`src/rtl/fw_pkg.sv`:
```
// fw_pkg: shared state encoding, default parameters and stats widths for the firewall action engine
package fw_pkg;
  typedef enum logic [1:0] {PASS = 2'd0, ALERT = 2'd1, BLOCK = 2'd2, COOLDOWN = 2'd3} fw_state_e;
  localparam int DATA_W = 32;
  localparam int DEF_ALIGN_DELAY = 2;
  localparam int DEF_STRIKE_LIMIT = 3;
  localparam int DEF_ALERT_WINDOW = 8;
  localparam int DEF_BLOCK_CYCLES = 16;
  localparam int DEF_COOLDOWN_CYCLES = 32;
  localparam int DROP_TOTAL_W = 16;
  localparam int BLOCK_EVENTS_W = 8;
  function automatic int cnt_w(input int a, input int b, input int c);
    int m;
    m = (a > b) ? a : b;
    m = (m > c) ? m : c;
    return $clog2(m) + 1;
  endfunction
endpackage

```
`src/rtl/fw_action_engine_if.sv`:
```
// fw_action_engine_if: checker-side inputs and egress/status outputs of the action engine
interface fw_action_engine_if;
  import fw_pkg::*;
  logic [DATA_W-1:0] data_in;
  logic data_valid;
  logic pattern_violation;
  logic signature_flag;
  logic [DATA_W-1:0] data_out;
  logic data_out_valid;
  logic drop;
  logic alert;
  logic block_active;
  logic [3:0] strike_count;
  logic [1:0] fsm_state;
  logic [DROP_TOTAL_W-1:0] drop_total;
  logic [BLOCK_EVENTS_W-1:0] block_events;
  modport master (
    output data_in, data_valid, pattern_violation, signature_flag,
    input data_out, data_out_valid, drop, alert, block_active, strike_count, fsm_state, drop_total, block_events
  );
  modport slave (
    input data_in, data_valid, pattern_violation, signature_flag,
    output data_out, data_out_valid, drop, alert, block_active, strike_count, fsm_state, drop_total, block_events
  );
endinterface

```
`src/rtl/fw_align_delay.sv`:
```
// fw_align_delay: DEPTH-stage shift register with synchronous clear
module fw_align_delay #(
  parameter int DEPTH = 2,
  parameter int WIDTH = 33
) (
  input  logic clk,
  input  logic clr,
  input  logic [WIDTH-1:0] d,
  output logic [WIDTH-1:0] q
);
  logic [DEPTH-1:0][WIDTH-1:0] sr_q, sr_d;
  // shift in at index 0; the oldest stage falls off the top
  always_comb sr_d = (DEPTH*WIDTH)'({sr_q, d});
  always_ff @(posedge clk) begin
    if (clr) sr_q <= '0;
    else sr_q <= sr_d;
  end
  assign q = sr_q[DEPTH-1];
endmodule

```
`src/rtl/fw_action_engine.sv`:
```
// fw_action_engine: aligns data with violation flags and forwards/alerts/drops via a strike-driven PASS/ALERT/BLOCK/COOLDOWN FSM
// Define FW_ACTION_STATS_EN to build the drop_total/block_events counters.
module fw_action_engine
  import fw_pkg::*;
#(
  parameter int ALIGN_DELAY = DEF_ALIGN_DELAY,
  parameter int STRIKE_LIMIT = DEF_STRIKE_LIMIT,
  parameter int ALERT_WINDOW = DEF_ALERT_WINDOW,
  parameter int BLOCK_CYCLES = DEF_BLOCK_CYCLES,
  parameter int COOLDOWN_CYCLES = DEF_COOLDOWN_CYCLES
) (
  input logic clk,
  input logic rst,
  fw_action_engine_if.slave io
);
  localparam int CW = cnt_w(ALERT_WINDOW, BLOCK_CYCLES, COOLDOWN_CYCLES);
  fw_state_e state_q, state_d;
  logic [3:0] strikes_q, strikes_d, strike_inc;
  logic [CW-1:0] cnt_q, cnt_d;
  logic [DATA_W-1:0] aw, data_out_q, data_out_d;
  logic av, hit, esc, entry, kill;
  logic dv_q, dv_d, drop_q, drop_d, alert_q, alert_d, blk_q, blk_d;
  fw_align_delay #(.DEPTH(ALIGN_DELAY), .WIDTH(DATA_W + 1)) u_align (
    .clk(clk),
    .clr(rst),
    .d({io.data_valid, io.data_in}),
    .q({av, aw})
  );
  // one shared counter: each state times only its own window
  always_comb begin
    hit = io.pattern_violation;
    strike_inc = (strikes_q == 4'hF) ? 4'hF : strikes_q + 4'd1;
    esc = io.signature_flag || ({1'b0, strikes_q} + 5'd1 >= 5'(STRIKE_LIMIT));
    state_d = state_q;
    strikes_d = strikes_q;
    cnt_d = cnt_q + 1'b1;
    unique case (state_q)
      PASS, ALERT:
        if (hit) begin
          state_d = esc ? BLOCK : ALERT;
          strikes_d = strike_inc;
          cnt_d = '0;
        end else if (state_q == PASS) cnt_d = '0;
        else if (cnt_q == CW'(ALERT_WINDOW - 1)) begin
          state_d = PASS;
          strikes_d = (strikes_q == 4'd0) ? 4'd0 : strikes_q - 4'd1;
          cnt_d = '0;
        end
      BLOCK:
        if (hit) cnt_d = '0;
        else if (cnt_q == CW'(BLOCK_CYCLES - 1)) begin
          state_d = COOLDOWN;
          cnt_d = '0;
        end
      COOLDOWN:
        if (hit) begin
          state_d = BLOCK;
          cnt_d = '0;
        end else if (cnt_q == CW'(COOLDOWN_CYCLES - 1)) begin
          state_d = PASS;
          strikes_d = '0;
          cnt_d = '0;
        end
    endcase
    entry = (state_d == BLOCK) && (state_q != BLOCK);
    if (entry) strikes_d = '0;
    kill = (state_q == BLOCK) || (state_d == BLOCK);
    dv_d = av && !kill;
    drop_d = av && kill;
    data_out_d = dv_d ? aw : '0;
    alert_d = (state_d == ALERT) || (state_d == COOLDOWN);
    blk_d = state_d == BLOCK;
  end
  always_ff @(posedge clk) begin
    if (rst) begin
      state_q <= PASS;
      strikes_q <= '0;
      cnt_q <= '0;
      data_out_q <= '0;
      dv_q <= 1'b0;
      drop_q <= 1'b0;
      alert_q <= 1'b0;
      blk_q <= 1'b0;
    end else begin
      state_q <= state_d;
      strikes_q <= strikes_d;
      cnt_q <= cnt_d;
      data_out_q <= data_out_d;
      dv_q <= dv_d;
      drop_q <= drop_d;
      alert_q <= alert_d;
      blk_q <= blk_d;
    end
  end
  assign io.data_out = data_out_q;
  assign io.data_out_valid = dv_q;
  assign io.drop = drop_q;
  assign io.alert = alert_q;
  assign io.block_active = blk_q;
  assign io.strike_count = strikes_q;
  assign io.fsm_state = state_q;
`ifdef FW_ACTION_STATS_EN
  logic [DROP_TOTAL_W-1:0] drop_total_q, drop_total_d;
  logic [BLOCK_EVENTS_W-1:0] block_events_q, block_events_d;
  always_comb begin
    drop_total_d = (drop_d && drop_total_q != '1) ? drop_total_q + 1'b1 : drop_total_q;
    block_events_d = (entry && block_events_q != '1) ? block_events_q + 1'b1 : block_events_q;
  end
  always_ff @(posedge clk) begin
    if (rst) begin
      drop_total_q <= '0;
      block_events_q <= '0;
    end else begin
      drop_total_q <= drop_total_d;
      block_events_q <= block_events_d;
    end
  end
  assign io.drop_total = drop_total_q;
  assign io.block_events = block_events_q;
`else
  assign io.drop_total = '0;
  assign io.block_events = '0;
`endif
endmodule

```
`src/flat_wrapper.sv`:
```
// flat-port wrapper written by rule: the top's interface ports become plain ports
module fw_action_engine_flat import fw_pkg::*;
#(
  parameter int ALIGN_DELAY = DEF_ALIGN_DELAY,
  parameter int STRIKE_LIMIT = DEF_STRIKE_LIMIT,
  parameter int ALERT_WINDOW = DEF_ALERT_WINDOW,
  parameter int BLOCK_CYCLES = DEF_BLOCK_CYCLES,
  parameter int COOLDOWN_CYCLES = DEF_COOLDOWN_CYCLES
)
  (clk, rst, io_data_in, io_data_valid, io_pattern_violation, io_signature_flag, io_data_out, io_data_out_valid, io_drop, io_alert, io_block_active, io_strike_count, io_fsm_state, io_drop_total, io_block_events);
  fw_action_engine_if io_i ();
  input logic clk;
  input logic rst;
  input wire logic [$bits(io_i.data_in)-1:0] io_data_in;
  input wire logic [$bits(io_i.data_valid)-1:0] io_data_valid;
  input wire logic [$bits(io_i.pattern_violation)-1:0] io_pattern_violation;
  input wire logic [$bits(io_i.signature_flag)-1:0] io_signature_flag;
  output wire logic [$bits(io_i.data_out)-1:0] io_data_out;
  output wire logic [$bits(io_i.data_out_valid)-1:0] io_data_out_valid;
  output wire logic [$bits(io_i.drop)-1:0] io_drop;
  output wire logic [$bits(io_i.alert)-1:0] io_alert;
  output wire logic [$bits(io_i.block_active)-1:0] io_block_active;
  output wire logic [$bits(io_i.strike_count)-1:0] io_strike_count;
  output wire logic [$bits(io_i.fsm_state)-1:0] io_fsm_state;
  output wire logic [$bits(io_i.drop_total)-1:0] io_drop_total;
  output wire logic [$bits(io_i.block_events)-1:0] io_block_events;
  assign io_i.data_in = io_data_in;
  assign io_i.data_valid = io_data_valid;
  assign io_i.pattern_violation = io_pattern_violation;
  assign io_i.signature_flag = io_signature_flag;
  assign io_data_out = io_i.data_out;
  assign io_data_out_valid = io_i.data_out_valid;
  assign io_drop = io_i.drop;
  assign io_alert = io_i.alert;
  assign io_block_active = io_i.block_active;
  assign io_strike_count = io_i.strike_count;
  assign io_fsm_state = io_i.fsm_state;
  assign io_drop_total = io_i.drop_total;
  assign io_block_events = io_i.block_events;
  fw_action_engine #(.ALIGN_DELAY(ALIGN_DELAY), .STRIKE_LIMIT(STRIKE_LIMIT), .ALERT_WINDOW(ALERT_WINDOW), .BLOCK_CYCLES(BLOCK_CYCLES), .COOLDOWN_CYCLES(COOLDOWN_CYCLES)) u_core (.clk(clk), .rst(rst), .io(io_i));
endmodule
```
`config.mk`:
```
export PLATFORM = ihp-sg13g2
export DESIGN_NAME = fw_action_engine_flat
export DESIGN_NICKNAME = d
export VERILOG_FILES = /design/src/rtl/fw_pkg.sv /design/src/rtl/fw_action_engine_if.sv /design/src/rtl/fw_align_delay.sv /design/src/rtl/fw_action_engine.sv /design/src/flat_wrapper.sv
export SDC_FILE = /design/constraint.sdc
export NUM_CORES = 1
export LEC_CHECK = 0
export BUFFER_PORTS_ARGS = -buffer_cell sg13g2_buf_2
export CAP_MARGIN = 20
export CORE_MARGIN = 35
export CORE_UTILIZATION = 48
export DETAILED_ROUTE_END_ITERATION = 16
export PLACE_DENSITY = 0.77
export REMOVE_ABC_BUFFERS = 1
export SYNTH_ARGS = -nofsm -noshare
export SYNTH_HDL_FRONTEND = slang
export SYNTH_SLANG_ARGS = --single-unit
```
`constraint.sdc`:
```
create_clock -name clk -period 1.2 [get_ports clk]
set_input_delay 0.06 -clock clk [delete_from_list [all_inputs] [get_ports clk]]
set_output_delay 0.06 -clock clk [all_outputs]
set_load 0.01 [all_outputs]
```
# Word-level counts from Yosys, hierarchy flattened
# Index checks and enable logic that the tools add are counted.
# W data, S select, Z words.
dict set report totals {
  register_bits 114
  output_inout_bits 66
  elab_cells 70
}
dict set report classes {
  add_sub_neg 4
  n_lt_le_gt_ge 1
  eq_ne 15
  muxes 25
  bitwise_logic 1
  n_reduce_logical 14
}
# cell count
set ops {}
lappend ops {{$mux W6} 7}
lappend ops {{$mux W4} 7}
lappend ops {{$pmux W6 S3} 1}
lappend ops {{$mux W2} 8}
lappend ops {{$eq A2 B2 Y1 const B} 4}
lappend ops {{$pmux W4 S2} 1}
lappend ops {{$add A6 B1 Y6 const B} 1}
lappend ops {{$eq A6 B3 Y1 const B} 1}
lappend ops {{$eq A6 B4 Y1 const B} 1}
lappend ops {{$eq A6 B5 Y1 const B} 1}
lappend ops {{$pmux W2 S3} 1}
lappend ops {{$reduce_or A2 Y1} 3}
lappend ops {{$add A4 B1 Y5 const B} 1}
lappend ops {{$ge A5 B2 Y1 const B} 1}
lappend ops {{$reduce_and A5 Y1} 1}
lappend ops {{$add A4 B1 Y4 const B} 1}
lappend ops {{$eq A2 B1 Y1 const B} 2}
lappend ops {{$eq A4 B4 Y1 const B} 1}
lappend ops {{$logic_not A4 Y1} 1}
lappend ops {{$ne A2 B2 Y1 const B} 2}
lappend ops {{$sub A4 B1 Y4 const B} 1}
lappend ops {{$logic_and A1 B1 Y1} 3}
lappend ops {{$logic_or A1 B1 Y1} 3}
lappend ops {{$ne A3 B2 Y1 const B} 1}
lappend ops {{6 further kinds} 6}

# Longest topological paths before layout
# Gate-level depths: netlist of run 1.
dict set report logic_depth {
  ltp_word 12
  ltp_mapped 7
  depth_no_buf 5
}

# By module
# Synthesis of run 1 repeated with hierarchy kept, for this count alone.
dict set report unflattened {
  cells_unflattened 349
  hier_area_um2 8097.7
}
# module instances cells_per_inst area_per_inst_um2 seq_area_each_um2
set by_module_without_submodules {}
lappend by_module_without_submodules {fw_align_delay 1 140 4229.4 3233.3}
lappend by_module_without_submodules {fw_action_engine 1 209 3868.3 2302.5}

# Least setup slack after synthesis of run 1
# OpenSTA, ideal clock, no wires.
dict set report synth_path {
  kind {register to register}
  start {register u_core.strikes_q[1], in the netlist u_core.io.strike_count[1]}
  end {register u_core.data_out_q[10], in the netlist u_core.io.data_out[10]}
  setup_time_ps 116
  t_arrival_ps 1084
  required_time_ps 1084
  path_slack_ps 1
  path_stages_with_launch 7
  path_buffers 1
  cell_sequence {dfrbpq_1 or4_2 a21oi_2 nor2_2 nor3_2 buf_8 and2_1}
}
dict set report synth_between {
  elab_chain_cells 12
}
# item line
set synth_lines {}
lappend synth_lines {{from (decl)} fw_action_engine.sv:18} ;# logic [3:0] strikes_q, strikes_d, strike_inc;
lappend synth_lines {{from (signal assigned)} fw_action_engine.sv:86} ;# strikes_q <= strikes_d;
lappend synth_lines {{$add A4 B1 Y5} fw_action_engine.sv:33} ;# esc = io.signature_flag || ({1'b0, strikes_q} + 5'd1 >= 5'(STRIKE_LIMIT));
lappend synth_lines {{$ge A5 B2 Y1} fw_action_engine.sv:33}
lappend synth_lines {{$logic_or A1 B1 Y1} fw_action_engine.sv:33}
lappend synth_lines {{$mux W2} fw_action_engine.sv:40} ;# state_d = esc ? BLOCK : ALERT;
lappend synth_lines {{$mux W2} fw_action_engine.sv:39} ;# if (hit) begin
lappend synth_lines {{$pmux W2 S3} fw_action_engine.sv:37} ;# unique case (state_q)
lappend synth_lines {{$eq A2 B2 Y1} fw_action_engine.sv:67} ;# kill = (state_q == BLOCK) || (state_d == BLOCK);
lappend synth_lines {{$logic_or A1 B1 Y1} fw_action_engine.sv:67}
lappend synth_lines {{$logic_not A1 Y1} fw_action_engine.sv:68} ;# dv_d = av && !kill;
lappend synth_lines {{$logic_and A1 B1 Y1} fw_action_engine.sv:68}
lappend synth_lines {{$not A1 Y1 (no line)} --}
lappend synth_lines {{$reduce_or A2 Y1 (no line)} --}
lappend synth_lines {{to (signal assigned)} fw_action_engine.sv:88} ;# data_out_q <= data_out_d;
lappend synth_lines {{to (decl)} fw_action_engine.sv:20} ;# logic [DATA_W-1:0] aw, data_out_q, data_out_d;
# No other way between the ends.
# A chain may end at the register's enable or synchronous reset.

# Worst setup path after layout of run 1
dict set report layout_path {
  start {register u_core.strikes_q[1], in the netlist u_core.io.strike_count[1]}
  end {register u_core.data_out_q[6], in the netlist u_core.io.data_out[6]}
}
# The elaborated chain is that of the path after synthesis.

==> impl_metrics.env, run 1 <==
export IMPL_synth_xor_xnor_area_share_pct=0.566
export IMPL_first_global_vias=2997
export IMPL_clk_pin_slew_ns=0.04
export IMPL_worstMarginPinSlew_ns=0.215
export IMPL_yosys_area_top_type_share_pct=71.9
export IMPL_grt_max_degree=17
export IMPL_fin_tns_setup_ns=0
export IMPL_synthTopCellsByArea="dfrbpq_1 72%, nor2b_1 8.1%, and2_1 4.1%"
export IMPL_die_area_um2=38700
export IMPL_antenna_found_initial=0
export IMPL_post_synth_top_count_cell="dfrbpq_1"
export IMPL_yosys_warnings=1
export IMPL_vias=2867
export IMPL_core_area_um2=15300
export IMPL_syn_inst=349
export IMPL_port_buffers=78
export IMPL_synthSimpleGateAreaFrac_pct=19.0
export IMPL_postCtsSetupRepairBufs=0
export IMPL_final_core_util_pct=71.2
export IMPL_clock_latency_ns=0.42
export IMPL_worstReg2RegStart="u_core.io.strike_count[1]"
export IMPL_status="finished, violations left"
export IMPL_rsz0062_at_grt="yes"
export IMPL_drv_fanout=1
export IMPL_relSlewSlack_pct=91.4
export IMPL_stdcell_count=652
export IMPL_skew_ns=0.00634
export IMPL_drt_first_pass_iters=4
export IMPL_synth_seq_area_share_pct=71.9
export IMPL_yosys_area_top_type="dfrbpq_1"
export IMPL_cts_buffers=49
export IMPL_setup_violations=0
export IMPL_ys_ff_latch=113
export IMPL_grt_usage_pct=5.09
export IMPL_max_freq_mhz=878
export IMPL_place_inst=549
export IMPL_viasPerCell=4.40
export IMPL_failed_checks="fanout limit"
export IMPL_synth_commonest_cells="113 x dfrbpq_1, 69 x nor2b_1, 36 x buf_1, 35 x and2_1, 11 x nor2_1"
export IMPL_cp_start_kind="flip-flop"
export IMPL_leakagePower_nw=351
export IMPL_hold_violations=0
export IMPL_cts_buffer_depth=3
export IMPL_required_ns=1.50
export IMPL_io_pin_count=103
export IMPL_diodes=0
export IMPL_fin_crit_sh_pct=95.0
export IMPL_holdWs_ns=0.0409
export IMPL_synth_area_per_cell_um2=22.1
export IMPL_grt_pass1_wl_mm=21.8
export IMPL_synth_comb_area_leader="simple AND/OR/NAND/NOR gates"
export IMPL_syn_to_final_growth_pct=41.3
export IMPL_grt_overflow=0
export IMPL_drive_gt1_share_pct=22.2
export IMPL_die_w_um=197
export IMPL_max_cap_violations=0
export IMPL_rows=32
export IMPL_clock_sinks=113
export IMPL_route_detailed_drc=0
export IMPL_wl_metal2_mm=9.27
export IMPL_drt_iter0_markers=154
export IMPL_metal3_wirelength_mm=4.97
export IMPL_cts_tree="done"
export IMPL_cp_max_fo=8
export IMPL_wl_per_cell_um=22.2
export IMPL_yosys_most_used_dff="dfrbpq_1"
export IMPL_nets=676
export IMPL_nWellTaps=0
export IMPL_path_class="reg -> reg"
export IMPL_start_util_pct=50.4
export IMPL_die_y_um=197
export IMPL_startpoint="u_core.io.strike_count[1]"
export IMPL_fin_crit_ns=1.14
export IMPL_dp_hpwl_mm=10.8
export IMPL_netlist_area_um2=7700
export IMPL_hold_class="in -> reg"
export IMPL_worstPathArrival_ns=1.44
export IMPL_maxSlewViolCount=0
export IMPL_powerDensity_nw_per_um2=802
export IMPL_endpoint_kind="flip-flop"
export IMPL_cts_root_buffer="buf_4"
export IMPL_htreeDepth=5
export IMPL_gp_congestion=0.485
export IMPL_metal4WireLength_um=207
export IMPL_hp_start="io_signature_flag"
export IMPL_synth_compound_area_share_pct=3.02
export IMPL_yosysUniqueCellTypes=32
export IMPL_wl_mm=14.5
export IMPL_muxShareOfSynthArea_pct=0.236
export IMPL_ant_nets=0
export IMPL_max_vdd_ir_drop_mv=10.7
==> metal layers <==
layer | GRT usage (%) | vias up | part of all wire (%)
Metal1 | - | 1647 | -
Metal2 | 14.6 | 1174 | 64
Metal3 | 6.57 | 44 | 34
Metal4 | 0 | 2 | 1.4
Metal5 | 0 | - | 0.076
==> flip-flops by register name (all words and copies together), names as in the netlist <==
name and flops:
u_core.cnt_q 6, u_core.io.block_active 1, u_core.io.data_out 32, u_core.io.data_out_valid 1, u_core.io.drop 1, u_core.io.fsm_state 2, u_core.io.strike_count 4, u_core.u_align.q 33
u_core.u_align.sr_d 33
==> logic make-up after synthesis <==
group           count (synthesis)
other cells                     2
mux                             1
compound gates                 24
flops                         113
xor+xnor                        3
simple gates                  159
buf+inv                        47
==> per-stage QoR <==
stage               total power [mW]  setup WS, ns  area, µm²
global route                    9.02       -0.0146      10900
detailed placement              5.56        0.0227       9260
CTS                             8.76        0.0365      10800
floorplan                       5.44        -0.219       8320
finish                          8.72        0.0604      10900
global placement                5.55        0.0544       9260
==> cell usage in the layout, fill, tap and decap left out, types with 17 or more instances in the layout <==
cell | Yosys | final
dlygate4sd3_1 | 0 | 39
tielo | 1 | 24
buf_8 | 3 | 17
buf_2 | 1 | 85
tiehi | 1 | 113
buf_4 | 1 | 36
nor2b_1 | 69 | 69
dfrbpq_1 | 113 | 112
and2_1 | 35 | 34
buf_1 | 36 | 17
inv_1 | 6 | 21
==> worst paths after layout <==
check,to,slack (ns),depth (start not counted)
max,u_core.io.data_out[6],0.06,7
min,u_core.io.block_active,0.04,4
max reg2reg,u_core.io.data_out[6],0.06,7
min reg2reg,u_core.io.data_out[26],0.25,1
==> cell type report <==
class | count | area [µm²]
Sequential cell | 113 | 5540
Inverter | 6 | 32.7
Clock buffer | 49 | 856
Clock inverter | 15 | 81.6
Tie cell | 137 | 994
Multi-Input combinational cell | 187 | 1770
Timing Repair Buffer | 145 | 1600
Fill cell | 679 | 4400
==> critical path, stage by stage (launching register included) <==
cell and delay (ns):
dfrbpq_1 0.18, or4_2 0.26, a21oi_2 0.11, nor2_2 0.05
nor3_2 0.10, buf_8 0.11, buf_4 0.11, and2_1 0.10
==> power by group <==
part | internal (mW) | switching (mW)
Clock | 2.01 | 1.10
Sequential | 5.22 | 0.0226
Combinational | 0.193 | 0.176
==> repair_timing <==
| item | CTS | global route |
|---|---|---|
| gates resized for setup | 2 | 7 |
| cloned | 0 | 0 |
| pin swaps | 0 | 0 |
| hold buffers | 39 | 0 |
| endpoints found under the hold margin | 46 | 0 |
| endpoints found under the setup margin | 9 | 16 |
(Power assumes the default switching activity.)
==> run 2: changes to the inputs <==
Settings changed: CORE_UTILIZATION 48 to 40, PLACE_DENSITY 0.77 to 0.66.
==> run 2 against run 1 <==
Effect of this change:
- the run still ends with fanout limit unresolved
- fmax about the same
- wire length up 1.4%
- utilization down 11 points
- flip-flop and latch count unchanged
- non-clock buffer count up 7
- die area up 13%
- total power up 0.48%
- global-route usage down 0.49 points
- register-to-register slack about the same
- largest power group unchanged
- highest routed layer is now Metal4
==> impl_metrics.env, run 2 (synthesis results as in run 1) <==
export IMPL_drv_fanout=1
export IMPL_use_metal4_pct=0
export IMPL_drt_first_pass_iters=4
export IMPL_rsz0062_at_grt="yes"
export IMPL_hold_class="in -> reg"
export IMPL_powerDensity_nw_per_um2=800
export IMPL_io_pin_count=103
export IMPL_worstMarginPinSlew_ns=0.257
export IMPL_htreeDepth=5
export IMPL_setup_violations=0
export IMPL_port_buffers=78
export IMPL_placed_area_um2=9320
export IMPL_wl_per_cell_um=22.2
export IMPL_start_util_pct=42.1
export IMPL_grt_usage_pct=4.60
export IMPL_fin_total_pwr_mw=8.77
export IMPL_clk_pin_slew_ns=0.04
export IMPL_antenna_found_initial=0
export IMPL_cts_tree="done"
export IMPL_fin_crit_sh_pct=95.0
export IMPL_grt_metal2_usage_pct=11.7
export IMPL_endpoint_kind="flip-flop"
export IMPL_grt_pass1_wl_mm=21.6
export IMPL_drive_gt1_share_pct=21.5
export IMPL_clock_latency_ns=0.42
export IMPL_die_y_um=209
export IMPL_drt_iter0_markers=133
export IMPL_r2r_end="u_core.io.strike_count[3]"
export IMPL_place_ws_ns=0.0109
export IMPL_die_area_um2=43600
export IMPL_required_ns=1.45
export IMPL_leakagePower_nw=526
export IMPL_maxSlewViolCount=0
export IMPL_cp_max_fo=4
export IMPL_max_vdd_ir_drop_mv=9.45
export IMPL_final_core_util_pct=59.9
export IMPL_worstPathArrival_ns=1.39
export IMPL_path_class="reg -> reg"
export IMPL_use_metal3_pct=7.17
export IMPL_cts_buffer_depth=3
export IMPL_nets=683
export IMPL_syn_to_final_growth_pct=42.4
export IMPL_status="finished, violations left"
export IMPL_first_global_vias=3044
export IMPL_worstReg2RegStart="u_core.io.strike_count[1]"
export IMPL_core_area_um2=18300
export IMPL_max_cap_violations=0
export IMPL_final_cell_mix="113 x dfrbpq_1, 113 x tiehi, 81 x buf_2"
export IMPL_fin_crit_ns=1.14
export IMPL_route_detailed_drc=0
export IMPL_worst_slack_ns=0.0595
export IMPL_r2r_slack_ns=0.06
export IMPL_design_area_um2=11000
export IMPL_vias=2846
export IMPL_viasPerCell=4.32
export IMPL_grt_max_degree=17
export IMPL_fillers=957
export IMPL_hp_start="io_signature_flag"
export IMPL_rows=35
export IMPL_grt_most_used_layer="Metal2"
export IMPL_hold_depth=4
export IMPL_cts_buffers=49
export IMPL_clock_sinks=113
export IMPL_grt_overflow=0
export IMPL_wl_mm=14.7
export IMPL_gp_congestion=0.538
export IMPL_nWellTaps=0
export IMPL_failed_checks="fanout limit"
export IMPL_holdWs_ns=0.0642
export IMPL_max_freq_mhz=877
export IMPL_diodes=0
export IMPL_rr_worst_depth=5
export IMPL_skew_ns=0.00710
export IMPL_die_w_um=209
export IMPL_dp_hpwl_mm=10.8
export IMPL_ant_nets=0
export IMPL_cp_start_kind="flip-flop"
export IMPL_hold_end="u_core.io.block_active"
export IMPL_hold_violations=0
export IMPL_cts_root_buffer="buf_4"
export IMPL_relSlewSlack_pct=89.7
==> run 2: power by group <==
part / internal (mW) / total, mW / switching [mW]
clock network: 2.01 / 3.15 / 1.14
logic: 0.194 / 0.375 / 0.181
registers: 5.21 / 5.24 / 0.0213
==> run 2: area by class of cell <==
type | count | area (µm²) | area share, %
clock buffers | 49 | 856 | 7.81
clock inverters | 15 | 81.6 | 0.745
inverters | 6 | 32.7 | 0.298
multi-input cells | 187 | 1790 | 16.4
flip-flops and latches | 113 | 5540 | 50.5
tie cells | 137 | 994 | 9.07
repair buffers | 152 | 1660 | 15.2
==> run 2: worst max path at each step <==
| stage | cells past startpoint | start | slack (ns) | to |
|---|---|---|---|---|
| detailed placement | 7 | u_core.io.strike_count[1] | 0.01 | u_core.io.data_out[6] |
| CTS | 7 | u_core.io.strike_count[2] | 0.00005 | u_core.io.data_out[14] |
| floorplan | 5 | u_core.io.strike_count[2] | -0.22 | u_core.io.data_out[0] |
| finish | 5 | u_core.io.strike_count[1] | 0.06 | u_core.io.strike_count[3] |
| global placement | 7 | u_core.io.strike_count[1] | 0.05 | u_core.io.data_out[6] |
| global route | 7 | u_core.io.strike_count[1] | -0.02 | u_core.io.data_out[24] |
==> run 2: critical path, cell delays in order, from the launching register on <==
cell,delay [ns]
dfrbpq_1,0.18
or4_2,0.26
buf_1,0.11
nor2_1,0.07
o21ai_1,0.12
nor4_1,0.24
==> run 2: repair_timing <==
action	in CTS	in global routing
hold endpoints to repair	39	0
hold buffers	36	0
setup endpoints to repair	3	33
gates resized for setup	2	12
setup buffers	0	1
pin swaps	2	21
==> run 2: per-stage QoR <==
| step | setup TNS [ns] | cells |
|---|---|---|
| after floorplan | -7.22 | 443 |
| after global placement | 0 | 558 |
| after detailed placement | 0 | 558 |
| after CTS | 0 | 658 |
| after global routing | -0.231 | 659 |
| final | 0 | 659 |
==> run 2: per-layer routing <==
| metal | part of all wire [%] | routed length (µm) |
|---|---|---|
| Metal5 | 0 | 0 |
| Metal2 | 57 | 8400 |
| Metal3 | 41 | 6010 |
| Metal4 | 1.6 | 241 |
==> run 3: changes to the inputs <==
--- a/config.mk
+++ b/config.mk
@@ -8,4 +8,5 @@
 export BUFFER_PORTS_ARGS = -buffer_cell sg13g2_buf_2
 export CAP_MARGIN = 20
+export CORE_ASPECT_RATIO = 1.1
 export CORE_MARGIN = 35
 export CORE_UTILIZATION = 40
==> constraint.sdc (replaced) <==
create_clock -name clk -period 1.2 [get_ports clk]
set_input_delay 0 -clock clk [delete_from_list [all_inputs] [get_ports clk]]
set_output_delay 0 -clock clk [all_outputs]
set_load 0.01 [all_outputs]
==> run 3 against run 2 <==
Effect of this change:
- the run still ends with fanout limit unresolved
- clock-buffer cell count stayed put
- worst setup slack better by 0.022 ns
- combinational power shrank 3%
- critical path type unchanged
- non-clock buffer count down 7
- clock power rose by 73%
- wire length down 3.3%
- final cell count shrank 1.1%
==> impl_metrics.env, run 3 (synthesis results as in run 1) <==
export IMPL_place_inst=549
export IMPL_failed_checks="fanout limit"
export IMPL_max_cap_violations=0
export IMPL_gp_congestion=0.526
export IMPL_ant_nets=0
export IMPL_cts_root_buffer="buf_8"
export IMPL_fin_total_pwr_mw=11.1
export IMPL_placed_area_um2=9240
export IMPL_port_buffers=78
export IMPL_endpoint="u_core.io.data_out[24]"
export IMPL_endpoint_kind="flip-flop"
export IMPL_grt_usage_pct=4.45
export IMPL_core_area_um2=18500
export IMPL_dp_hpwl_mm=10.6
export IMPL_htreeDepth=5
export IMPL_relSlewSlack_pct=89.6
export IMPL_max_freq_mhz=894
export IMPL_stdcell_count=652
export IMPL_fin_crit_sh_pct=93.2
export IMPL_leakagePower_nw=520
export IMPL_wl_mm=14.2
export IMPL_die_area_um2=43600
export IMPL_cts_buffer_depth=3
export IMPL_p_sw_share_pct=15.1
export IMPL_drt_iter0_markers=125
export IMPL_power_share_clock_pct=49.3
export IMPL_grt_pass1_wl_mm=21.3
export IMPL_syn_to_final_growth_pct=49.6
export IMPL_status="finished, violations left"
export IMPL_startpoint="u_core.io.strike_count[1]"
export IMPL_die_y_um=215
export IMPL_start_util_pct=41.7
export IMPL_intPower_mw=9.39
export IMPL_clk_pin_slew_ns=0.02
export IMPL_grt_max_degree=17
export IMPL_rows=37
export IMPL_switching_power_mw=1.67
export IMPL_nWellTaps=0
export IMPL_final_cell_mix="113 x dfrbpq_1, 113 x tiehi, 82 x buf_2"
export IMPL_drv_fanout=1
export IMPL_worstPathArrival_ns=1.36
export IMPL_fin_crit_ns=1.12
export IMPL_clock_sinks=113
export IMPL_vias=2817
export IMPL_hold_violations=0
export IMPL_worstReg2RegStart="u_core.io.strike_count[1]"
export IMPL_io_pin_count=103
export IMPL_p_seq_share_pct=47.4
export IMPL_wl_per_cell_um=21.7
export IMPL_viasPerCell=4.32
export IMPL_max_vdd_ir_drop_mv=11.6
export IMPL_diodes=0
export IMPL_grt_overflow=0
export IMPL_drt_first_pass_iters=4
export IMPL_cp_start_kind="flip-flop"
export IMPL_cp_max_fo=8
export IMPL_first_global_vias=3041
export IMPL_worstMarginPinSlew_ns=0.260
export IMPL_cts_buffers=49
export IMPL_drive_gt1_share_pct=21.8
export IMPL_cp_slowest_cell="or4_2"
export IMPL_rsz0062_at_grt="no"
export IMPL_maxSlewViolCount=0
export IMPL_r2r_end="u_core.io.data_out[24]"
export IMPL_skew_ns=0.00970
export IMPL_powerDensity_nw_per_um2=961
export IMPL_route_detailed_drc=0
export IMPL_path_class="reg -> reg"
export IMPL_comb_power_share_pct=3.3
export IMPL_required_ns=1.44
export IMPL_rr_worst_depth=7
export IMPL_cts_tree="done"
export IMPL_setup_violations=0
export IMPL_clock_latency_ns=0.36
export IMPL_nets=676
export IMPL_hold_class="in -> reg"
export IMPL_slowest_delay_ns=0.26
export IMPL_design_area_um2=11500
export IMPL_r2r_slack_ns=0.08
export IMPL_cp_cell_sequence="or4_2 > a21oi_2 > nor2_2 > nor3_2 > buf_2 > buf_8 > and2_1"
export IMPL_antenna_found_initial=0
export IMPL_die_w_um=202
==> run 3: cell types whose count changed in the layout (fill, tap and decap cells not counted), sizes merged <==
cell,delta
buf,-6
dlygate4sd3,-1
==> run 3: critical path: cells and delay by family (launching register included) <==
kind / cells / cell delay, ns
flops: 1 / 0.17
simple gates: 4 / 0.51
compound gates: 1 / 0.09
buf+inv: 2 / 0.24
==> run 3: final cells by class <==
type / instances / area (µm²)
Multi-Input combinational cell: 187 / 1780
Timing Repair Buffer: 145 / 1580
Sequential cell: 113 / 5540
Clock inverter: 15 / 81.6
Fill cell: 940 / 6950
Clock buffer: 49 / 1500
Inverter: 6 / 32.7
Tie cell: 137 / 994
==> run 3: metrics by stage <==
step	hold slack [ns]	util, %	setup WS [ns]	TNS, ns
finish	0.123	62.4	0.0819	0
floorplan	0.0527	-	-0.219	-7.22
CTS	0.101	61.8	0.00646	0
global placement	0.154	50.1	-0.0607	-1.32
global route	0.120	62.4	0.000857	0
detailed placement	0.155	50.1	-0.0904	-2.12
==> run 3: power by group through the flow <==
stage | Clock (mW) | Combinational [mW] | Sequential, mW
6_report | 5.46 | 0.363 | 5.25
5_1_grt | 5.74 | 0.407 | 5.26
4_1_cts | 5.54 | 0.344 | 5.25
3_5_place_dp | 0 | 0.270 | 5.29
3_3_place_gp | 0 | 0.266 | 5.29
2_1_floorplan | 0 | 0.148 | 5.29
==> run 3: routing by layer <==
layer / GRT usage [%] / vias to the layer above / routed length, µm
Metal1: - / 1649 / -
Metal4: 0 / 0 / 133
Metal5: 0 / - / 0
Metal3: 6.81 / 33 / 5930
Metal2: 11.5 / 1135 / 8120
==> run 3: worst min-delay path by stage <==
stage	from	endpoint	slack, ns	depth (start not counted)
after floorplan	rst	u_core.io.fsm_state[0]	0.05	1
after detailed placement	io_data_in[23]	u_core.u_align.sr_d[56]	0.15	2
after global routing	io_signature_flag	u_core.io.strike_count[0]	0.12	6
after CTS	io_signature_flag	u_core.io.strike_count[0]	0.10	6
after global placement	io_data_in[17]	u_core.u_align.sr_d[50]	0.15	2
final	io_signature_flag	u_core.io.strike_count[0]	0.12	6
==> run 3: what timing repair did <==
action | 4_1_cts | 5_1_grt
hold buffers | 35 | 0
resized for setup | 0 | 11
pin swaps | 1 | 3
endpoints found under the setup margin | 31 | 31
setup buffers | 2 | 2
endpoints found under the hold margin | 39 | 0
